--- config.mk ---
export PLATFORM = asap7
export DESIGN_NAME = fx2_slave_fifo_ctrl
export DESIGN_NICKNAME = d
export VERILOG_FILES = /design/src/rtl/fx2_slave_fifo_ctrl.sv
export SDC_FILE = /design/constraint.sdc
export NUM_CORES = 1
export LEC_CHECK = 0
export ABC_CLOCK_PERIOD_IN_PS = 341
export BUFFER_PORTS_ARGS = -buffer_cell BUFx2_ASAP7_75t_R
export CAP_MARGIN = 10
export CELL_PAD_IN_SITES_DETAIL_PLACEMENT = 0
export CELL_PAD_IN_SITES_GLOBAL_PLACEMENT = 1
export CORE_MARGIN = 1.5
export CORE_UTILIZATION = 44
export CORNER = BC
export DETAILED_ROUTE_END_ITERATION = 8
export PLACE_DENSITY = 0.86
export SLEW_MARGIN = 20
export SYNTH_ARGS = -nofsm -noshare
export SYNTH_HDL_FRONTEND = slang
export SYNTH_SLANG_ARGS = --single-unit
export TNS_END_PERCENT = 5
--- constraint.sdc ---
# times in ps, capacitances in fF
create_clock -name ifclk -period 341 [get_ports ifclk]
set_clock_uncertainty 15 [all_clocks]
set_input_delay 34.1 -clock ifclk [delete_from_list [all_inputs] [get_ports ifclk]]
set_output_delay 34.1 -clock ifclk [all_outputs]
set_load 5 [all_outputs]
--- src/rtl/fx2_slave_fifo_ctrl.sv ---
// FPGA-side master of the FX2 slave-FIFO bus: parses the 8-word command header,
// moves words between the FX2 FIFOs and the terminal bus, returns acks. Option: FX2_READ_CHECKSUM_EN.
module fx2_slave_fifo_ctrl #(
    parameter logic [1:0]  EP_OUT_ADDR = 2'd0,
    parameter logic [1:0]  EP_IN_ADDR  = 2'd2,
    parameter logic [7:0]  MAGIC       = 8'hC3,
    parameter logic [15:0] ACK_WORD    = 16'hAA55
) (
    input  logic        ifclk,
    input  logic        resetb,
    input  logic [15:0] fd_in,
    output logic [15:0] fd_out,
    output logic        fd_oe,
    input  logic        empty_b,
    input  logic        full_b,
    input  logic        cmd_b,
    output logic        slrd_b,
    output logic        slwr_b,
    output logic        sloe_b,
    output logic [1:0]  fifoaddr,
    output logic        pktend_b,
    output logic [15:0] di_term_addr,
    output logic [31:0] di_reg_addr,
    output logic [31:0] di_len,
    output logic        di_read_mode,
    output logic        di_write_mode,
    output logic        di_read_req,
    input  logic        di_read_rdy,
    input  logic        di_read_valid,
    input  logic [15:0] di_reg_datao,
    output logic        di_write,
    input  logic        di_write_rdy,
    output logic [15:0] di_reg_datai,
    output logic [3:0]  status
);

    typedef enum logic [3:0] {
        S_IDLE      = 4'd0,
        S_OE_SETUP  = 4'd1,
        S_HDR       = 4'd2,
        S_CMD_DEC   = 4'd3,
        S_RD_DATA   = 4'd4,
        S_WR_DATA   = 4'd5,
        S_ACK       = 4'd6,
        S_PKTEND    = 4'd7,
        S_WAIT_FLAG = 4'd8,
        S_ERR       = 4'd9
    } state_t;

    state_t      state_q;
    logic [2:0]  hdr_idx_q;
    logic [7:0]  magic_q;
    logic [7:0]  cmd_q;
    logic [15:0] w7_q;
    logic [15:0] term_q;
    logic [31:0] reg_q;
    logic [31:0] len_q;
    logic [31:0] words_q;
    logic [31:0] cnt_q;
    logic [31:0] req_cnt_q;
    logic [1:0]  out_q;
    logic [1:0]  bcnt_q;
    logic        wptr_q;
    logic        rptr_q;
    logic [15:0] buf_q [2];
    logic [1:0]  ack_idx_q;
    logic        is_rd_q;
    logic        fd_oe_q;
    logic        sloe_b_q;
    logic [1:0]  fifoaddr_q;
    logic        pktend_b_q;
    logic        rd_mode_q;
    logic        wr_mode_q;
    logic        di_write_q;
    logic [15:0] datai_q;

    logic [31:0] words_w;
    logic        hdr_rd, wr_rd, err_rd;
    logic        rd_issue, rd_push, rd_pop, ack_wr;
    logic [1:0]  ack_last;
    logic [15:0] ack_word;
    logic [15:0] csum_w;

    // (len + 1) >> 1 written so it cannot overflow at len = 32'hFFFFFFFF
    assign words_w = {1'b0, len_q[31:1]} + {31'd0, len_q[0]};

    // Strobes are registered intent qualified by the live FX2 flags, so a FIFO is
    // never touched in a cycle where its flag forbids it.
    assign hdr_rd = (state_q == S_HDR) && empty_b;
    assign wr_rd  = (state_q == S_WR_DATA) && empty_b && di_write_rdy && (cnt_q != words_q);
    assign err_rd = (state_q == S_ERR) && empty_b;

    // Terminal handshake: di_read_req is accepted in any cycle di_read_rdy is high;
    // each accepted request returns exactly one di_read_valid beat later.
    // out_q counts requests whose word has not yet left the skid buffer, which
    // bounds buffer occupancy to its two entries.
    assign rd_issue = (state_q == S_RD_DATA) && di_read_rdy && (req_cnt_q != words_q) && (out_q < 2'd2);
    assign rd_push  = (state_q == S_RD_DATA) && di_read_valid;
    assign rd_pop   = (state_q == S_RD_DATA) && (bcnt_q != 2'd0) && full_b;
    assign ack_wr   = (state_q == S_ACK) && full_b;
    assign ack_last = is_rd_q ? 2'd1 : 2'd3;

`ifdef FX2_READ_CHECKSUM_EN
    logic [15:0] csum_q;
    always_ff @(posedge ifclk or negedge resetb) begin
        if (!resetb) begin
            csum_q <= 16'h0000;
        end else if (state_q == S_CMD_DEC) begin
            csum_q <= 16'h0000;
        end else if (rd_pop) begin
            csum_q <= csum_q + buf_q[rptr_q];
        end
    end
    assign csum_w = csum_q;
`else
    assign csum_w = 16'h0000;
`endif

    always_comb begin
        ack_word = 16'h0000;
        if (is_rd_q) begin
            if (ack_idx_q == 2'd0) ack_word = csum_w;
        end else begin
            case (ack_idx_q)
                2'd0:    ack_word = ACK_WORD;
                2'd2:    ack_word = cnt_q[15:0];
                2'd3:    ack_word = cnt_q[31:16];
                default: ack_word = 16'h0000;
            endcase
        end
    end

    always_comb begin
        fd_out = 16'h0000;
        if (state_q == S_RD_DATA)  fd_out = buf_q[rptr_q];
        else if (state_q == S_ACK) fd_out = ack_word;
    end

    always_ff @(posedge ifclk or negedge resetb) begin
        if (!resetb) begin
            state_q    <= S_IDLE;
            hdr_idx_q  <= 3'd0;
            magic_q    <= 8'h00;
            cmd_q      <= 8'h00;
            w7_q       <= 16'h0000;
            term_q     <= 16'h0000;
            reg_q      <= 32'h0;
            len_q      <= 32'h0;
            words_q    <= 32'h0;
            cnt_q      <= 32'h0;
            req_cnt_q  <= 32'h0;
            out_q      <= 2'd0;
            bcnt_q     <= 2'd0;
            wptr_q     <= 1'b0;
            rptr_q     <= 1'b0;
            buf_q[0]   <= 16'h0000;
            buf_q[1]   <= 16'h0000;
            ack_idx_q  <= 2'd0;
            is_rd_q    <= 1'b0;
            fd_oe_q    <= 1'b0;
            sloe_b_q   <= 1'b1;
            fifoaddr_q <= EP_OUT_ADDR;
            pktend_b_q <= 1'b1;
            rd_mode_q  <= 1'b0;
            wr_mode_q  <= 1'b0;
            di_write_q <= 1'b0;
            datai_q    <= 16'h0000;
        end else begin
            di_write_q <= 1'b0;
            if (rd_issue) req_cnt_q <= req_cnt_q + 32'd1;
            if (rd_push) begin
                buf_q[wptr_q] <= di_reg_datao;
                wptr_q        <= ~wptr_q;
            end
            if (rd_pop) begin
                rptr_q <= ~rptr_q;
                cnt_q  <= cnt_q + 32'd1;
            end
            bcnt_q <= bcnt_q + {1'b0, rd_push} - {1'b0, rd_pop};
            out_q  <= out_q + {1'b0, rd_issue} - {1'b0, rd_pop};

            case (state_q)
                S_IDLE: begin
                    if (!cmd_b) begin
                        state_q    <= S_OE_SETUP;
                        fifoaddr_q <= EP_OUT_ADDR;
                        sloe_b_q   <= 1'b0;
                        hdr_idx_q  <= 3'd0;
                    end
                end
                S_OE_SETUP: state_q <= S_HDR;
                S_HDR: begin
                    if (hdr_rd) begin
                        case (hdr_idx_q)
                            3'd0: begin magic_q <= fd_in[15:8]; cmd_q <= fd_in[7:0]; end
                            3'd1: term_q        <= fd_in;
                            3'd2: reg_q[15:0]   <= fd_in;
                            3'd3: reg_q[31:16]  <= fd_in;
                            3'd4: len_q[15:0]   <= fd_in;
                            3'd5: len_q[31:16]  <= fd_in;
                            3'd7: w7_q          <= fd_in;
                            default: ;
                        endcase
                        hdr_idx_q <= hdr_idx_q + 3'd1;
                        if (hdr_idx_q == 3'd7) state_q <= S_CMD_DEC;
                    end
                end
                S_CMD_DEC: begin
                    words_q   <= words_w;
                    cnt_q     <= 32'h0;
                    req_cnt_q <= 32'h0;
                    out_q     <= 2'd0;
                    bcnt_q    <= 2'd0;
                    wptr_q    <= 1'b0;
                    rptr_q    <= 1'b0;
                    ack_idx_q <= 2'd0;
                    is_rd_q   <= (cmd_q == 8'd1);
                    if (magic_q != MAGIC || w7_q != ACK_WORD || (cmd_q != 8'd1 && cmd_q != 8'd2)) begin
                        state_q <= S_ERR;
                    end else if (words_w == 32'h0) begin
                        state_q    <= S_ACK;
                        sloe_b_q   <= 1'b1;
                        fifoaddr_q <= EP_IN_ADDR;
                        fd_oe_q    <= 1'b1;
                    end else if (cmd_q == 8'd1) begin
                        state_q    <= S_RD_DATA;
                        sloe_b_q   <= 1'b1;
                        fifoaddr_q <= EP_IN_ADDR;
                        fd_oe_q    <= 1'b1;
                        rd_mode_q  <= 1'b1;
                    end else begin
                        state_q   <= S_WR_DATA;
                        wr_mode_q <= 1'b1;
                    end
                end
                S_RD_DATA: begin
                    if (cnt_q == words_q) begin
                        state_q   <= S_ACK;
                        rd_mode_q <= 1'b0;
                    end
                end
                S_WR_DATA: begin
                    if (wr_rd) begin
                        di_write_q <= 1'b1;
                        datai_q    <= fd_in;
                        cnt_q      <= cnt_q + 32'd1;
                    end else if (cnt_q == words_q) begin
                        // reached only after the last di_write pulse has been issued
                        state_q    <= S_ACK;
                        wr_mode_q  <= 1'b0;
                        sloe_b_q   <= 1'b1;
                        fifoaddr_q <= EP_IN_ADDR;
                        fd_oe_q    <= 1'b1;
                    end
                end
                S_ACK: begin
                    if (ack_wr) begin
                        ack_idx_q <= ack_idx_q + 2'd1;
                        if (ack_idx_q == ack_last) begin
                            state_q    <= S_PKTEND;
                            pktend_b_q <= 1'b0;
                        end
                    end
                end
                S_PKTEND: begin
                    state_q    <= S_WAIT_FLAG;
                    pktend_b_q <= 1'b1;
                    fd_oe_q    <= 1'b0;
                    fifoaddr_q <= EP_OUT_ADDR;
                end
                S_WAIT_FLAG: if (cmd_b) state_q <= S_IDLE;
                S_ERR: begin
                    if (cmd_b) begin
                        state_q  <= S_IDLE;
                        sloe_b_q <= 1'b1;
                    end
                end
                default: state_q <= S_IDLE;
            endcase
        end
    end

    assign slrd_b        = ~(hdr_rd | wr_rd | err_rd);
    assign slwr_b        = ~(rd_pop | ack_wr);
    assign fd_oe         = fd_oe_q;
    assign sloe_b        = sloe_b_q;
    assign fifoaddr      = fifoaddr_q;
    assign pktend_b      = pktend_b_q;
    assign di_term_addr  = term_q;
    assign di_reg_addr   = reg_q;
    assign di_len        = len_q;
    assign di_read_mode  = rd_mode_q;
    assign di_write_mode = wr_mode_q;
    assign di_read_req   = rd_issue;
    assign di_write      = di_write_q;
    assign di_reg_datai  = datai_q;
    assign status        = state_q;

endmodule

==> impl_metrics.csv, run 1 <==
group,metric,value,unit
status,status,"finished with violations",
status,violations,"negative setup slack",
grt,m4_usage,3.287,%
grt,grt_use_m2,22.88,%
grt,use_m3,21.12,%
place,hpwl,3973,um
power,power_frac_clock,19.6,%
sta,fmaxAchievable,2889,MHz
clocking,cts_buffers,17,
clocking,clock_latency,69,ps
routing,viasPerCell,7.195,
die,ioPinCount,167,
grt,grt_usage,10.01,%
synthesis,syn-instance-count,1536,
sta,slew_headroom,37.08,%
sta,grt_setup_unrepaired,"yes",
clocking,cts_htree_levels,1,
routing,ant_nets,0,
place,place_inst,2145,
sta,fin_crit_sh,101.5,%
power,pwr-share-seq,34.9,%
synthesis,yosysWarningCount,1,
die,fp-row-count,82,
place,place_area,250.7,um^2
finish,stdcell_count,2318,
finish,syn2layout_area_growth,22.15,%
power,intPower,3.030,mW
grt,grt_pass1_vias,14990,
routing,drt_wl_total,5446,um
clocking,cts_root_buf,"BUFx8",
sta,setup_ws,-5.178,ps
worst_setup_path,crit_path_end_kind,"register",
synthesis,ys_seq_area_share,48.15,%
power,comb_power_share,45.5,%
place,numPortBuffers,165,
worst_setup_path,worstPathMaxFanout,11,
sta,setup_viol,4,
finish,seqCellArea,105.8,um^2
synthesis,syn_area,219.6,um^2
sta,final_hold_viol_count,0,
routing,drt_iter0_drc,430,
sta,period_minus_slack,346.2,ps
die,fp.dieW,25.34,um
sta,tightest_slew,201.4,ps
sta,slew_violations,0,
worst_setup_path,required,385,ps
power,power_leakage,149.6,nW
finish,utilization,54.34,%
routing,dr_total_vias,16680,
clocking,cts.path.max_buffers,3,
power,switching_share,38.78,%
finish,nFillCells,2477,
synthesis,synth_area_leader_cell,"DFFASRHQNx1",
grt,grt_pass1_wl,8303,um
clocking,path_clk_slew,18,ps
worst_setup_path,crit_type,"register to register",
synthesis,yosys.area_share.simple,21.59,%
synthesis,yosys-top-cells-area,"DFFASRHQNx1, AO21x1, NOR2x1, XNOR2x2, INVx1",
worst_setup_path,arrival,390,ps
synthesis,synthXorXnorAreaFrac,6.864,%
die,die_y,25.34,um
routing,drc_errors,0,
grt,grt_max_degree,63,
synthesis,synth_compound_area_share,16.72,%
finish,drive_gt1_share,30.04,%
routing,post_drt_wl_per_cell,2.349,um
finish,multiInputGateArea,99.33,um^2
min_path,hp-class,"primary input to register",
sta,whs,2.973,ps
synthesis,syn_area_per_cell,0.1430,um^2
synthesis,synth-seq-cells,279,
synthesis,synth_top_area_share,48.15,%
synthesis,synth_fa_ha_area_share,0,%
synthesis,synth_cell_type_count,32,
clocking,cts.sinks,279,
die,start_util,44.48,%
worst_setup_path,critPathLaunchType,"register",
power,switchingPower,1.919,mW
clocking,cts_tree,"done",
synthesis,synth_comb_area_leader,"simple AND/OR/NAND/NOR gates",
power,powerDensity,18440,nW/um^2
die,die_area,642.2,um^2
routing,dr.pass1.iters,4,
grt,grt.overflow.total,0,
die,coreArea,493.8,um^2
power,peakVddDrop,7.529,mV
place,gp_congestion,0.5891,
job,drv_cap,0,
grt,grt_busiest_layer,"M2",
finish,fin_area,268.3,um^2
finish,diodes,0,
finish,nNetsFinal,2183,
==> stage by stage <==
| step | total power [mW] | worst slack [ps] | setup TNS (ps) |
|---|---|---|---|
| 6_report | 4.949 | -5.178 | -14.88 |
| 2_1_floorplan | 3.398 | -29.99 | -69.11 |
| 3_5_place_dp | 3.931 | 10.10 | 0 |
| 4_1_cts | 4.946 | -5.740 | -5.740 |
| 3_3_place_gp | 3.917 | 14.12 | 0 |
| 5_1_grt | 5.092 | -12.69 | -48.84 |
==> kinds of logic after synthesis <==
family,count (synthesis)
and+or+nand+nor,522
AOI/OAI and AO/OA,371
DFF,279
buffers and inverters,268
xor gates and xnor gates,94
other,2
==> flip-flops by register name, indices dropped and copies added (netlist names), 2 cells and up <==
| register | count |
|---|---|
| buf_q | 32 |
| cnt_q | 32 |
| di_len | 32 |
| di_reg_addr | 32 |
| req_cnt_q | 32 |
| words_q | 32 |
| di_reg_datai | 16 |
| di_term_addr | 16 |
| w7_q | 16 |
| cmd_q | 8 |
| magic_q | 8 |
| status | 4 |
| hdr_idx_q | 3 |
| ack_idx_q | 2 |
| bcnt_q | 2 |
| out_q | 2 |
==> what timing repair did <==
item / CTS / global route
setup endpoints to repair: 11 / 14
hold buffers: 129 / 0
setup buffers: 9 / 5
resized for setup: 5 / 3
pin swaps: 5 / 4
hold endpoints to repair: 222 / 0
==> cells in the mapped netlist <==
master,n
AOI21x1,23
BUFx2,87
AO221x1,2
OA21x2,24
BUFx3,3
OAI22x1,3
AND3x1,72
NOR2x1,175
AND4x1,32
OAI21x1,42
AND2x2,43
TIEHIx1,1
INVx1,176
OR2x2,22
AO22x1,11
NAND3x1,1
AND5x1,5
OR3x1,46
XNOR2x2,54
TIELOx1,1
OR4x1,38
AOI22x1,3
BUFx4f,1
OR5x1,13
NOR3x1,2
AO21x1,226
BUFx6f,1
NAND2x1,73
AO32x1,11
DFFASRHQNx1,279
OA211x2,26
XOR2x2,40
==> critical path, stage by stage, from the launching register on <==
cell         delay (ps)
DFFASRHQNx1          44
BUFx3                18
XOR2x2               18
OR4x1                22
OR5x1                26
OR4x1                31
OA21x2               24
BUFx3                15
BUFx3                14
AOI21x1              22
BUFx3                28
OR4x1                20
OAI21x1               8
OA211x2              28
==> power by group through the flow <==
stage,combinational [mW],sequential [mW],clock (mW)
CTS,2.25,1.72,0.973
finish,2.25,1.73,0.970
global placement,2.17,1.74,0
floorplan,1.66,1.74,0
detailed placement,2.18,1.75,0
global route,2.34,1.74,1.01
==> layer usage <==
| metal | part of all wire, % | vias up | wire length [um] |
|---|---|---|---|
| M7 | 0 | - | 0 |
| M6 | 0.018 | 0 | 1 |
| M4 | 13 | 126 | 728 |
| M5 | 2.2 | 2 | 118 |
| M3 | 50 | 1228 | 2740 |
| M2 | 34 | 9285 | 1857 |
| M1 | - | 6036 | - |
==> placed cells by master, fill, tap and decap left out, types with 14 or more instances in the layout <==
| cell type | Yosys | layout |
|---|---|---|
| BUFx2 | 87 | 294 |
| DFFASRHQNx1 | 279 | 279 |
| TIEHIx1 | 1 | 279 |
| AO21x1 | 226 | 226 |
| NOR2x1 | 175 | 175 |
| INVx1 | 176 | 174 |
| BUFx3 | 3 | 96 |
| NAND2x1 | 73 | 72 |
| AND3x1 | 72 | 72 |
| XNOR2x2 | 54 | 54 |
| OR3x1 | 46 | 45 |
| AND2x2 | 43 | 43 |
| OAI21x1 | 42 | 42 |
| XOR2x2 | 40 | 40 |
| OR4x1 | 38 | 37 |
| AND4x1 | 32 | 31 |
| OA211x2 | 26 | 26 |
| OA21x2 | 24 | 24 |
| AOI21x1 | 23 | 23 |
| OR2x2 | 22 | 22 |
| BUFx16f | 0 | 14 |
==> worst paths after layout <==
check	to	from	cells after the start	slack (ps)
max in group asynchronous	fd_oe$_DFFE_PN0P_	resetb	5	215
worst min-delay path	w7_q[3]$_DFFE_PN0P_	fd_in[3]	4	3
min in group asynchronous	sloe_b$_DFFE_PN1P_	resetb	5	5
worst min register to register	cnt_q[31]$_DFF_PN0_	cnt_q[31]$_DFF_PN0_	1	25
worst max register to register	cnt_q[17]$_DFF_PN0_	cnt_q[8]$_DFF_PN0_	13	-5
worst max-delay path	cnt_q[17]$_DFF_PN0_	cnt_q[8]$_DFF_PN0_	13	-5
==> cell type report <==
| class | count | share of cell area [%] |
|---|---|---|
| Tie cell | 280 | 4.565 |
| Tap cell | 164 | 1.782 |
| Inverter | 176 | 2.880 |
| Sequential cell | 279 | 39.42 |
| Multi-Input combinational cell | 987 | 37.02 |
| Timing Repair Buffer | 402 | 11.81 |
| Clock inverter | 6 | 0.2228 |
| Clock buffer | 24 | 2.293 |
No activity file was read; power rests on OpenSTA's default activity.
==> run 2, diff against run 1 <==
--- a/config.mk
+++ b/config.mk
@@ -14,7 +14,7 @@
 export CORE_UTILIZATION = 44
 export CORNER = BC
 export DETAILED_ROUTE_END_ITERATION = 8
-export PLACE_DENSITY = 0.86
+export PLACE_DENSITY_LB_ADDON = 0.1
 export SLEW_MARGIN = 20
 export SYNTH_ARGS = -nofsm -noshare
 export SYNTH_HDL_FRONTEND = slang
==> run 2 against run 1 <==
Effect of this change:
- the flow still finishes with violations (negative setup slack)
- sequential power about the same
- worst setup slack worse by 4.8 ps
- worst hold slack better by 0.65 ps
- first-iteration DRC count up 11%
- die area unchanged
- fmax down 1.4%
- global-route usage up 0.46 points
- critical path depth down 3
- critical path type is now register to output port
- critical endpoint is now slrd_b
- largest cell class unchanged
==> impl_metrics.csv, run 2 (synthesis gave the netlist of run 1 again) <==
group,metric,value,unit
status,status,"finished with violations",
status,violations,"negative setup slack",
sta,setup_viol,4,
die,die_area,642.2,um^2
die,fp-row-count,82,
min_path,hp-class,"primary input to register",
worst_setup_path,critical_path_buf_inv_count,3,
die,ioPinCount,167,
worst_setup_path,critPathSlowestCell,"DFFASRHQNx1",
grt,grt_max_degree,66,
sta,period_minus_slack,351.0,ps
finish,layout_common_cells,"BUFx2, DFFASRHQNx1, TIEHIx1",
worst_setup_path,cp.depth,10,
worst_setup_path,required,292,ps
power,switchingPower,1.935,mW
sta,setup_ws,-9.995,ps
power,totalPowerFinal,4.917,mW
worst_setup_path,r2r_cells,11,
routing,post_drt_wl_per_cell,2.434,um
power,switching_share,39.35,%
place,post-place-ws,9.675,ps
finish,nFillCells,2682,
die,start_util,44.48,%
power,intPower,2.982,mW
sta,grt_setup_unrepaired,"yes",
sta,finalSetupTns,-18.11,ps
grt,grt_pass1_wl,8536,um
worst_setup_path,slowest_delay,44,ps
power,power_leakage,150.5,nW
worst_setup_path,arrival,302,ps
clocking,cts.sinks,279,
finish,drive_gt1_share,30.68,%
power,powerDensity,18240,nW/um^2
finish,nNetsFinal,2206,
sta,whs,3.624,ps
worst_setup_path,critPathLaunchType,"register",
power,comb_power_share,46.2,%
min_path,hold_depth,5,
worst_setup_path,worstPathMaxFanout,2,
clocking,clock_latency,69,ps
finish,final_common_cell,"BUFx2",
sta,final_hold_viol_count,0,
place,gp_congestion,0.5862,
worst_setup_path,path_cells,"BUFx3, XOR2x2, OR4x1, OR5x1, OR4x1, OA21x2, NAND2x2, INVx2, NOR2x1, BUFx3",
grt,grt.overflow.total,0,
sta,slew_violations,0,
clocking,cts.path.max_buffers,3,
clocking,cts_root_buf,"BUFx8",
place,hpwl,4059,um
sta,slew_headroom,47.15,%
finish,syn2layout_area_growth,22.74,%
grt,grt_usage,10.46,%
finish,diodes,0,
clocking,cts_tree,"done",
clocking,cts_htree_levels,1,
clocking,cts_buffers,17,
routing,viasPerCell,7.069,
power,peakVddDrop,9.304,mV
die,coreArea,493.8,um^2
routing,drc_errors,0,
routing,ant_nets,0,
routing,drt_iter0_drc,477,
clocking,path_clk_slew,15,ps
routing,drt_wl_total,5697,um
sta,fin_crit_sh,102.9,%
sta,fmaxAchievable,2849,MHz
die,fp.dieW,25.34,um
die,die_y,25.34,um
power,power_frac_clock,18.7,%
power,pwr-share-seq,35.1,%
worst_setup_path,crit_path_end_kind,"output port",
job,drv_cap,0,
routing,dr_total_vias,16550,
routing,dr.pass1.iters,4,
worst_setup_path,crit_family,"simple AND/OR/NAND/NOR gates",
sta,tightest_slew,169.1,ps
worst_setup_path,crit_type,"register to output port",
place,numPortBuffers,165,
grt,grt_pass1_vias,14910,
run 2: changes by cell type in the layout (fill, tap and decap cells not counted), sizes merged:
cell / change
BUF: +20
CKINVDC: +1
INV: +2
run 2: worst reg2reg max path, delay by kind of cell (launching register included):
family,cells,stage delay [ps]
buffers and inverters,2,36
flip-flops,1,44
AO/OA/AOI/OAI,2,58
AND/OR/NAND/NOR,5,129
XOR/XNOR,2,47
run 2: layer usage:
layer  part of all wire [%]  up-vias  wire length, um  track usage (%)
M5                      2.9        0              165            1.971
M3                       50      951             2831            21.50
M1                        -     6082                -                -
M4                      9.4      110              537            2.765
M2                       38     9405             2162            24.83
M6                        0        0                0                0
M7                        0        -                0                0
run 2: timing repair:
action | CTS | global route
hold buffers | 143 | 1
setup endpoints to repair | 1 | 14
setup buffers | 12 | 2
pin swaps | 3 | 3
resized for setup | 4 | 2
hold endpoints to repair | 217 | 1
run 2: final timing paths:
check,start,endpoint,slack [ps]
worst max-delay path,cnt_q[6]$_DFF_PN0_,slrd_b,-10
worst min-delay path,di_reg_datao[1],buf_q[17]$_DFFE_PN0P_,4
worst max register to register,cnt_q[6]$_DFF_PN0_,cnt_q[9]$_DFF_PN0_,-5
worst min register to register,cnt_q[31]$_DFF_PN0_,cnt_q[31]$_DFF_PN0_,25
max in group asynchronous,resetb,pktend_b$_DFFE_PN1P_,201
min in group asynchronous,resetb,di_len[24]$_DFFE_PN0P_,7
run 2: stage by stage:
step | utilization [%] | instances | instance area, um^2
finish | 54.60 | 2341 | 269.6
global route | 54.60 | 2341 | 269.6
CTS | 54.54 | 2338 | 269.3
detailed placement | 50.89 | 2153 | 251.3
global placement | 50.89 | 2153 | 251.3
floorplan | - | 1814 | 231.8
run 2: power groups by stage:
stage	combinational (mW)	clock (mW)	sequential (mW)
global route	2.37	0.962	1.74
detailed placement	2.19	0	1.75
global placement	2.19	0	1.75
finish	2.27	0.922	1.72
floorplan	1.66	0	1.74
CTS	2.27	0.930	1.73
run 2: layout make-up:
class / count / area, um^2 / area share (%)
sequential: 279 / 105.8 / 39.23
multi-input combinational: 987 / 99.36 / 36.86
timing repair buffer: 425 / 33.32 / 12.36
tie: 280 / 12.25 / 4.543
inverter: 176 / 7.727 / 2.866
clock buffer: 21 / 5.307 / 1.969
tap: 164 / 4.782 / 1.774
clock inverter: 9 / 1.094 / 0.4056
==> run 3, diff against run 2 <==
--- a/config.mk
+++ b/config.mk
@@ -10,6 +10,7 @@
 export CAP_MARGIN = 10
 export CELL_PAD_IN_SITES_DETAIL_PLACEMENT = 0
 export CELL_PAD_IN_SITES_GLOBAL_PLACEMENT = 1
+export CORE_ASPECT_RATIO = 1.75
 export CORE_MARGIN = 1.5
 export CORE_UTILIZATION = 44
 export CORNER = BC
==> run 3 against run 2 <==
Effect of this change:
- the flow still finishes with violations (negative setup slack)
- sequential share of layout area barely moved
- combinational power barely moved
- sequential power barely moved
- wire length rose by 1.0%
- final area barely moved
- largest power group unchanged
- largest cell class unchanged
- count of clock-buffer cells in the layout fell by 1
- die area rose by 0.82%
- register-to-register slack improved by 4 ps
- critical path depth did not move
- worst setup slack got worse by 0.96 ps
==> impl_metrics.csv, run 3 (synthesis gave the netlist of run 1 again) <==
group,metric,value,unit
status,status,"finished with violations",
status,violations,"negative setup slack",
grt,grt_pass1_vias,14890,
clocking,cts_root_buf,"BUFx8",
worst_setup_path,crit_type,"register to output port",
grt,grt_max_degree,75,
routing,dr.pass1.iters,4,
place,gp_congestion,0.5695,
job,drv_cap,0,
place,numPortBuffers,165,
clocking,path_clk_slew,17,ps
die,ioPinCount,167,
routing,routed-wl-m4,506,um
routing,viasPerCell,6.912,
grt,grt.overflow.total,0,
clocking,cts_htree_levels,1,
sta,fin_crit_sh,103.2,%
finish,fin_area,269.5,um^2
die,coreArea,495.8,um^2
sta,final_hold_viol_count,0,
worst_setup_path,crit_family,"simple AND/OR/NAND/NOR gates",
worst_setup_path,critPathSlowestCell,"DFFASRHQNx1",
place,hpwl,4192,um
finish,nNetsFinal,2186,
place,post-place-ws,2.990,ps
worst_setup_path,crit_path_end_kind,"output port",
sta,fmaxAchievable,2841,MHz
sta,grt_setup_unrepaired,"yes",
finish,final_common_cell,"BUFx2",
worst_setup_path,required,292,ps
routing,drt_wl_total,5754,um
routing,ant_nets,0,
min_path,hp-start,"fd_in[12]",
place,place_inst,2219,
die,fp.dieW,19.89,um
sta,finalSetupTns,-12.36,ps
power,power_leakage,150.2,nW
sta,slew_violations,0,
worst_setup_path,arrival,303,ps
routing,drt_iter0_drc,312,
finish,diodes,0,
worst_setup_path,reg2reg_from,"cnt_q[3]$_DFF_PN0_",
routing,wl_m3,3217,um
sta,tightest_slew,144.4,ps
routing,wl_m2,1907,um
clocking,cts.path.max_buffers,3,
grt,grt_pass1_wl,8613,um
clocking,cts.sinks,279,
power,powerDensity,17880,nW/um^2
power,totalPowerFinal,4.820,mW
worst_setup_path,slowest_delay,44,ps
routing,drc_errors,0,
die,fp-row-count,109,
min_path,hp-class,"primary input to register",
sta,period_minus_slack,352.0,ps
die,die_area,647.5,um^2
worst_setup_path,worstPathMaxFanout,2,
sta,setup_ws,-10.96,ps
die,die_y,32.56,um
finish,stdcell_count,2372,
grt,grt_usage,10.58,%
worst_setup_path,critical_path.startpoint,"cnt_q[13]$_DFF_PN0_",
die,start_util,44.30,%
finish,nFillCells,2687,
place,place_area,254.2,um^2
sta,setup_viol,2,
worst_setup_path,critical_path_buf_inv_count,3,
clocking,clock_latency,66,ps
finish,layout_common_cells,"BUFx2, DFFASRHQNx1, TIEHIx1",
clocking,cts_tree,"done",
clocking,cts_buffers,15,
worst_setup_path,critPathLaunchType,"register",
routing,post_drt_wl_per_cell,2.426,um
power,peakVddDrop,5.221,mV
finish,seqCellArea,105.8,um^2
routing,dr_total_vias,16400,
sta,slew_headroom,54.86,%
worst_setup_path,path_cells,"BUFx3, XOR2x2, OR4x1, OR5x1, OR4x1, OA21x2, NAND2x2, INVx2, NOR2x1, BUFx3",
finish,multiInputGateArea,99.48,um^2
finish,drive_gt1_share,29.94,%
finish,syn2layout_area_growth,22.71,%
## run 3: cell types whose count changed in the layout (fill, tap and decap cells not counted), sizes merged
| cell | before | now |
|---|---|---|
| BUF | 446 | 427 |
| CKINVDC | 1 | 0 |
| INV | 184 | 181 |
## run 3: where the power goes
part / switching, mW / total [mW] / internal [mW] / leakage (nW)
Clock: 0.437 / 0.860 / 0.423 / 5.28
Combinational: 1.20 / 2.25 / 1.05 / 113
Sequential: 0.250 / 1.71 / 1.46 / 32.2
## run 3: timing repair
item / 4_1_cts / 5_1_grt
endpoints found under the setup margin: 2 / 7
cloned: 0 / 0
hold endpoints to repair: 241 / 0
setup buffers: 10 / 1
pin swaps: 4 / 5
hold buffers: 117 / 0
## run 3: worst reg2reg max path, delay by kind of cell, from the launching register on
family	cells	stage delay (ps)
AND/OR/NAND/NOR	8	260
AO/OA/AOI/OAI	1	6
flip-flops	1	44
## run 3: stage by stage
step	hold slack, ps	util [%]
after CTS	0.1628	54.31
final	1.674	54.36
after global routing	0.3682	54.36
after detailed placement	23.41	51.26
after global placement	23.49	51.26
after floorplan	-6.692	-
## run 3: final timing paths
kind | endpoint | slack, ps | cells after the start
worst max-delay path | slrd_b | -11 | 10
worst min-delay path | di_reg_datai[12]$_DFFE_PN0P_ | 2 | 5
worst max register to register | cnt_q[31]$_DFF_PN0_ | -1 | 9
worst min register to register | cnt_q[31]$_DFF_PN0_ | 23 | 1
max in group asynchronous | w7_q[3]$_DFFE_PN0P_ | 243 | 5
min in group asynchronous | rptr_q$_DFFE_PN0P_ | 11 | 5
## run 3: final cells by class
cell class              count  area share, %
flip-flops and latches    279          39.24
clock buffers              20          1.893
tie cells                 280          4.544
repair buffers            407          12.05
well taps                 218          2.358
clock inverters             5         0.1515
multi-input cells         987          36.91
inverters                 176          2.861
## run 3: metal layers
layer / GRT usage [%] / vias up / share of wire [%]
M3: 24.78 / 873 / 56
M5: 1.852 / 0 / 2.1
M4: 2.834 / 100 / 8.8
M7: 0 / - / 0
M2: 21.41 / 9384 / 33
M6: 0 / 0 / 0
M1: - / 6039 / -
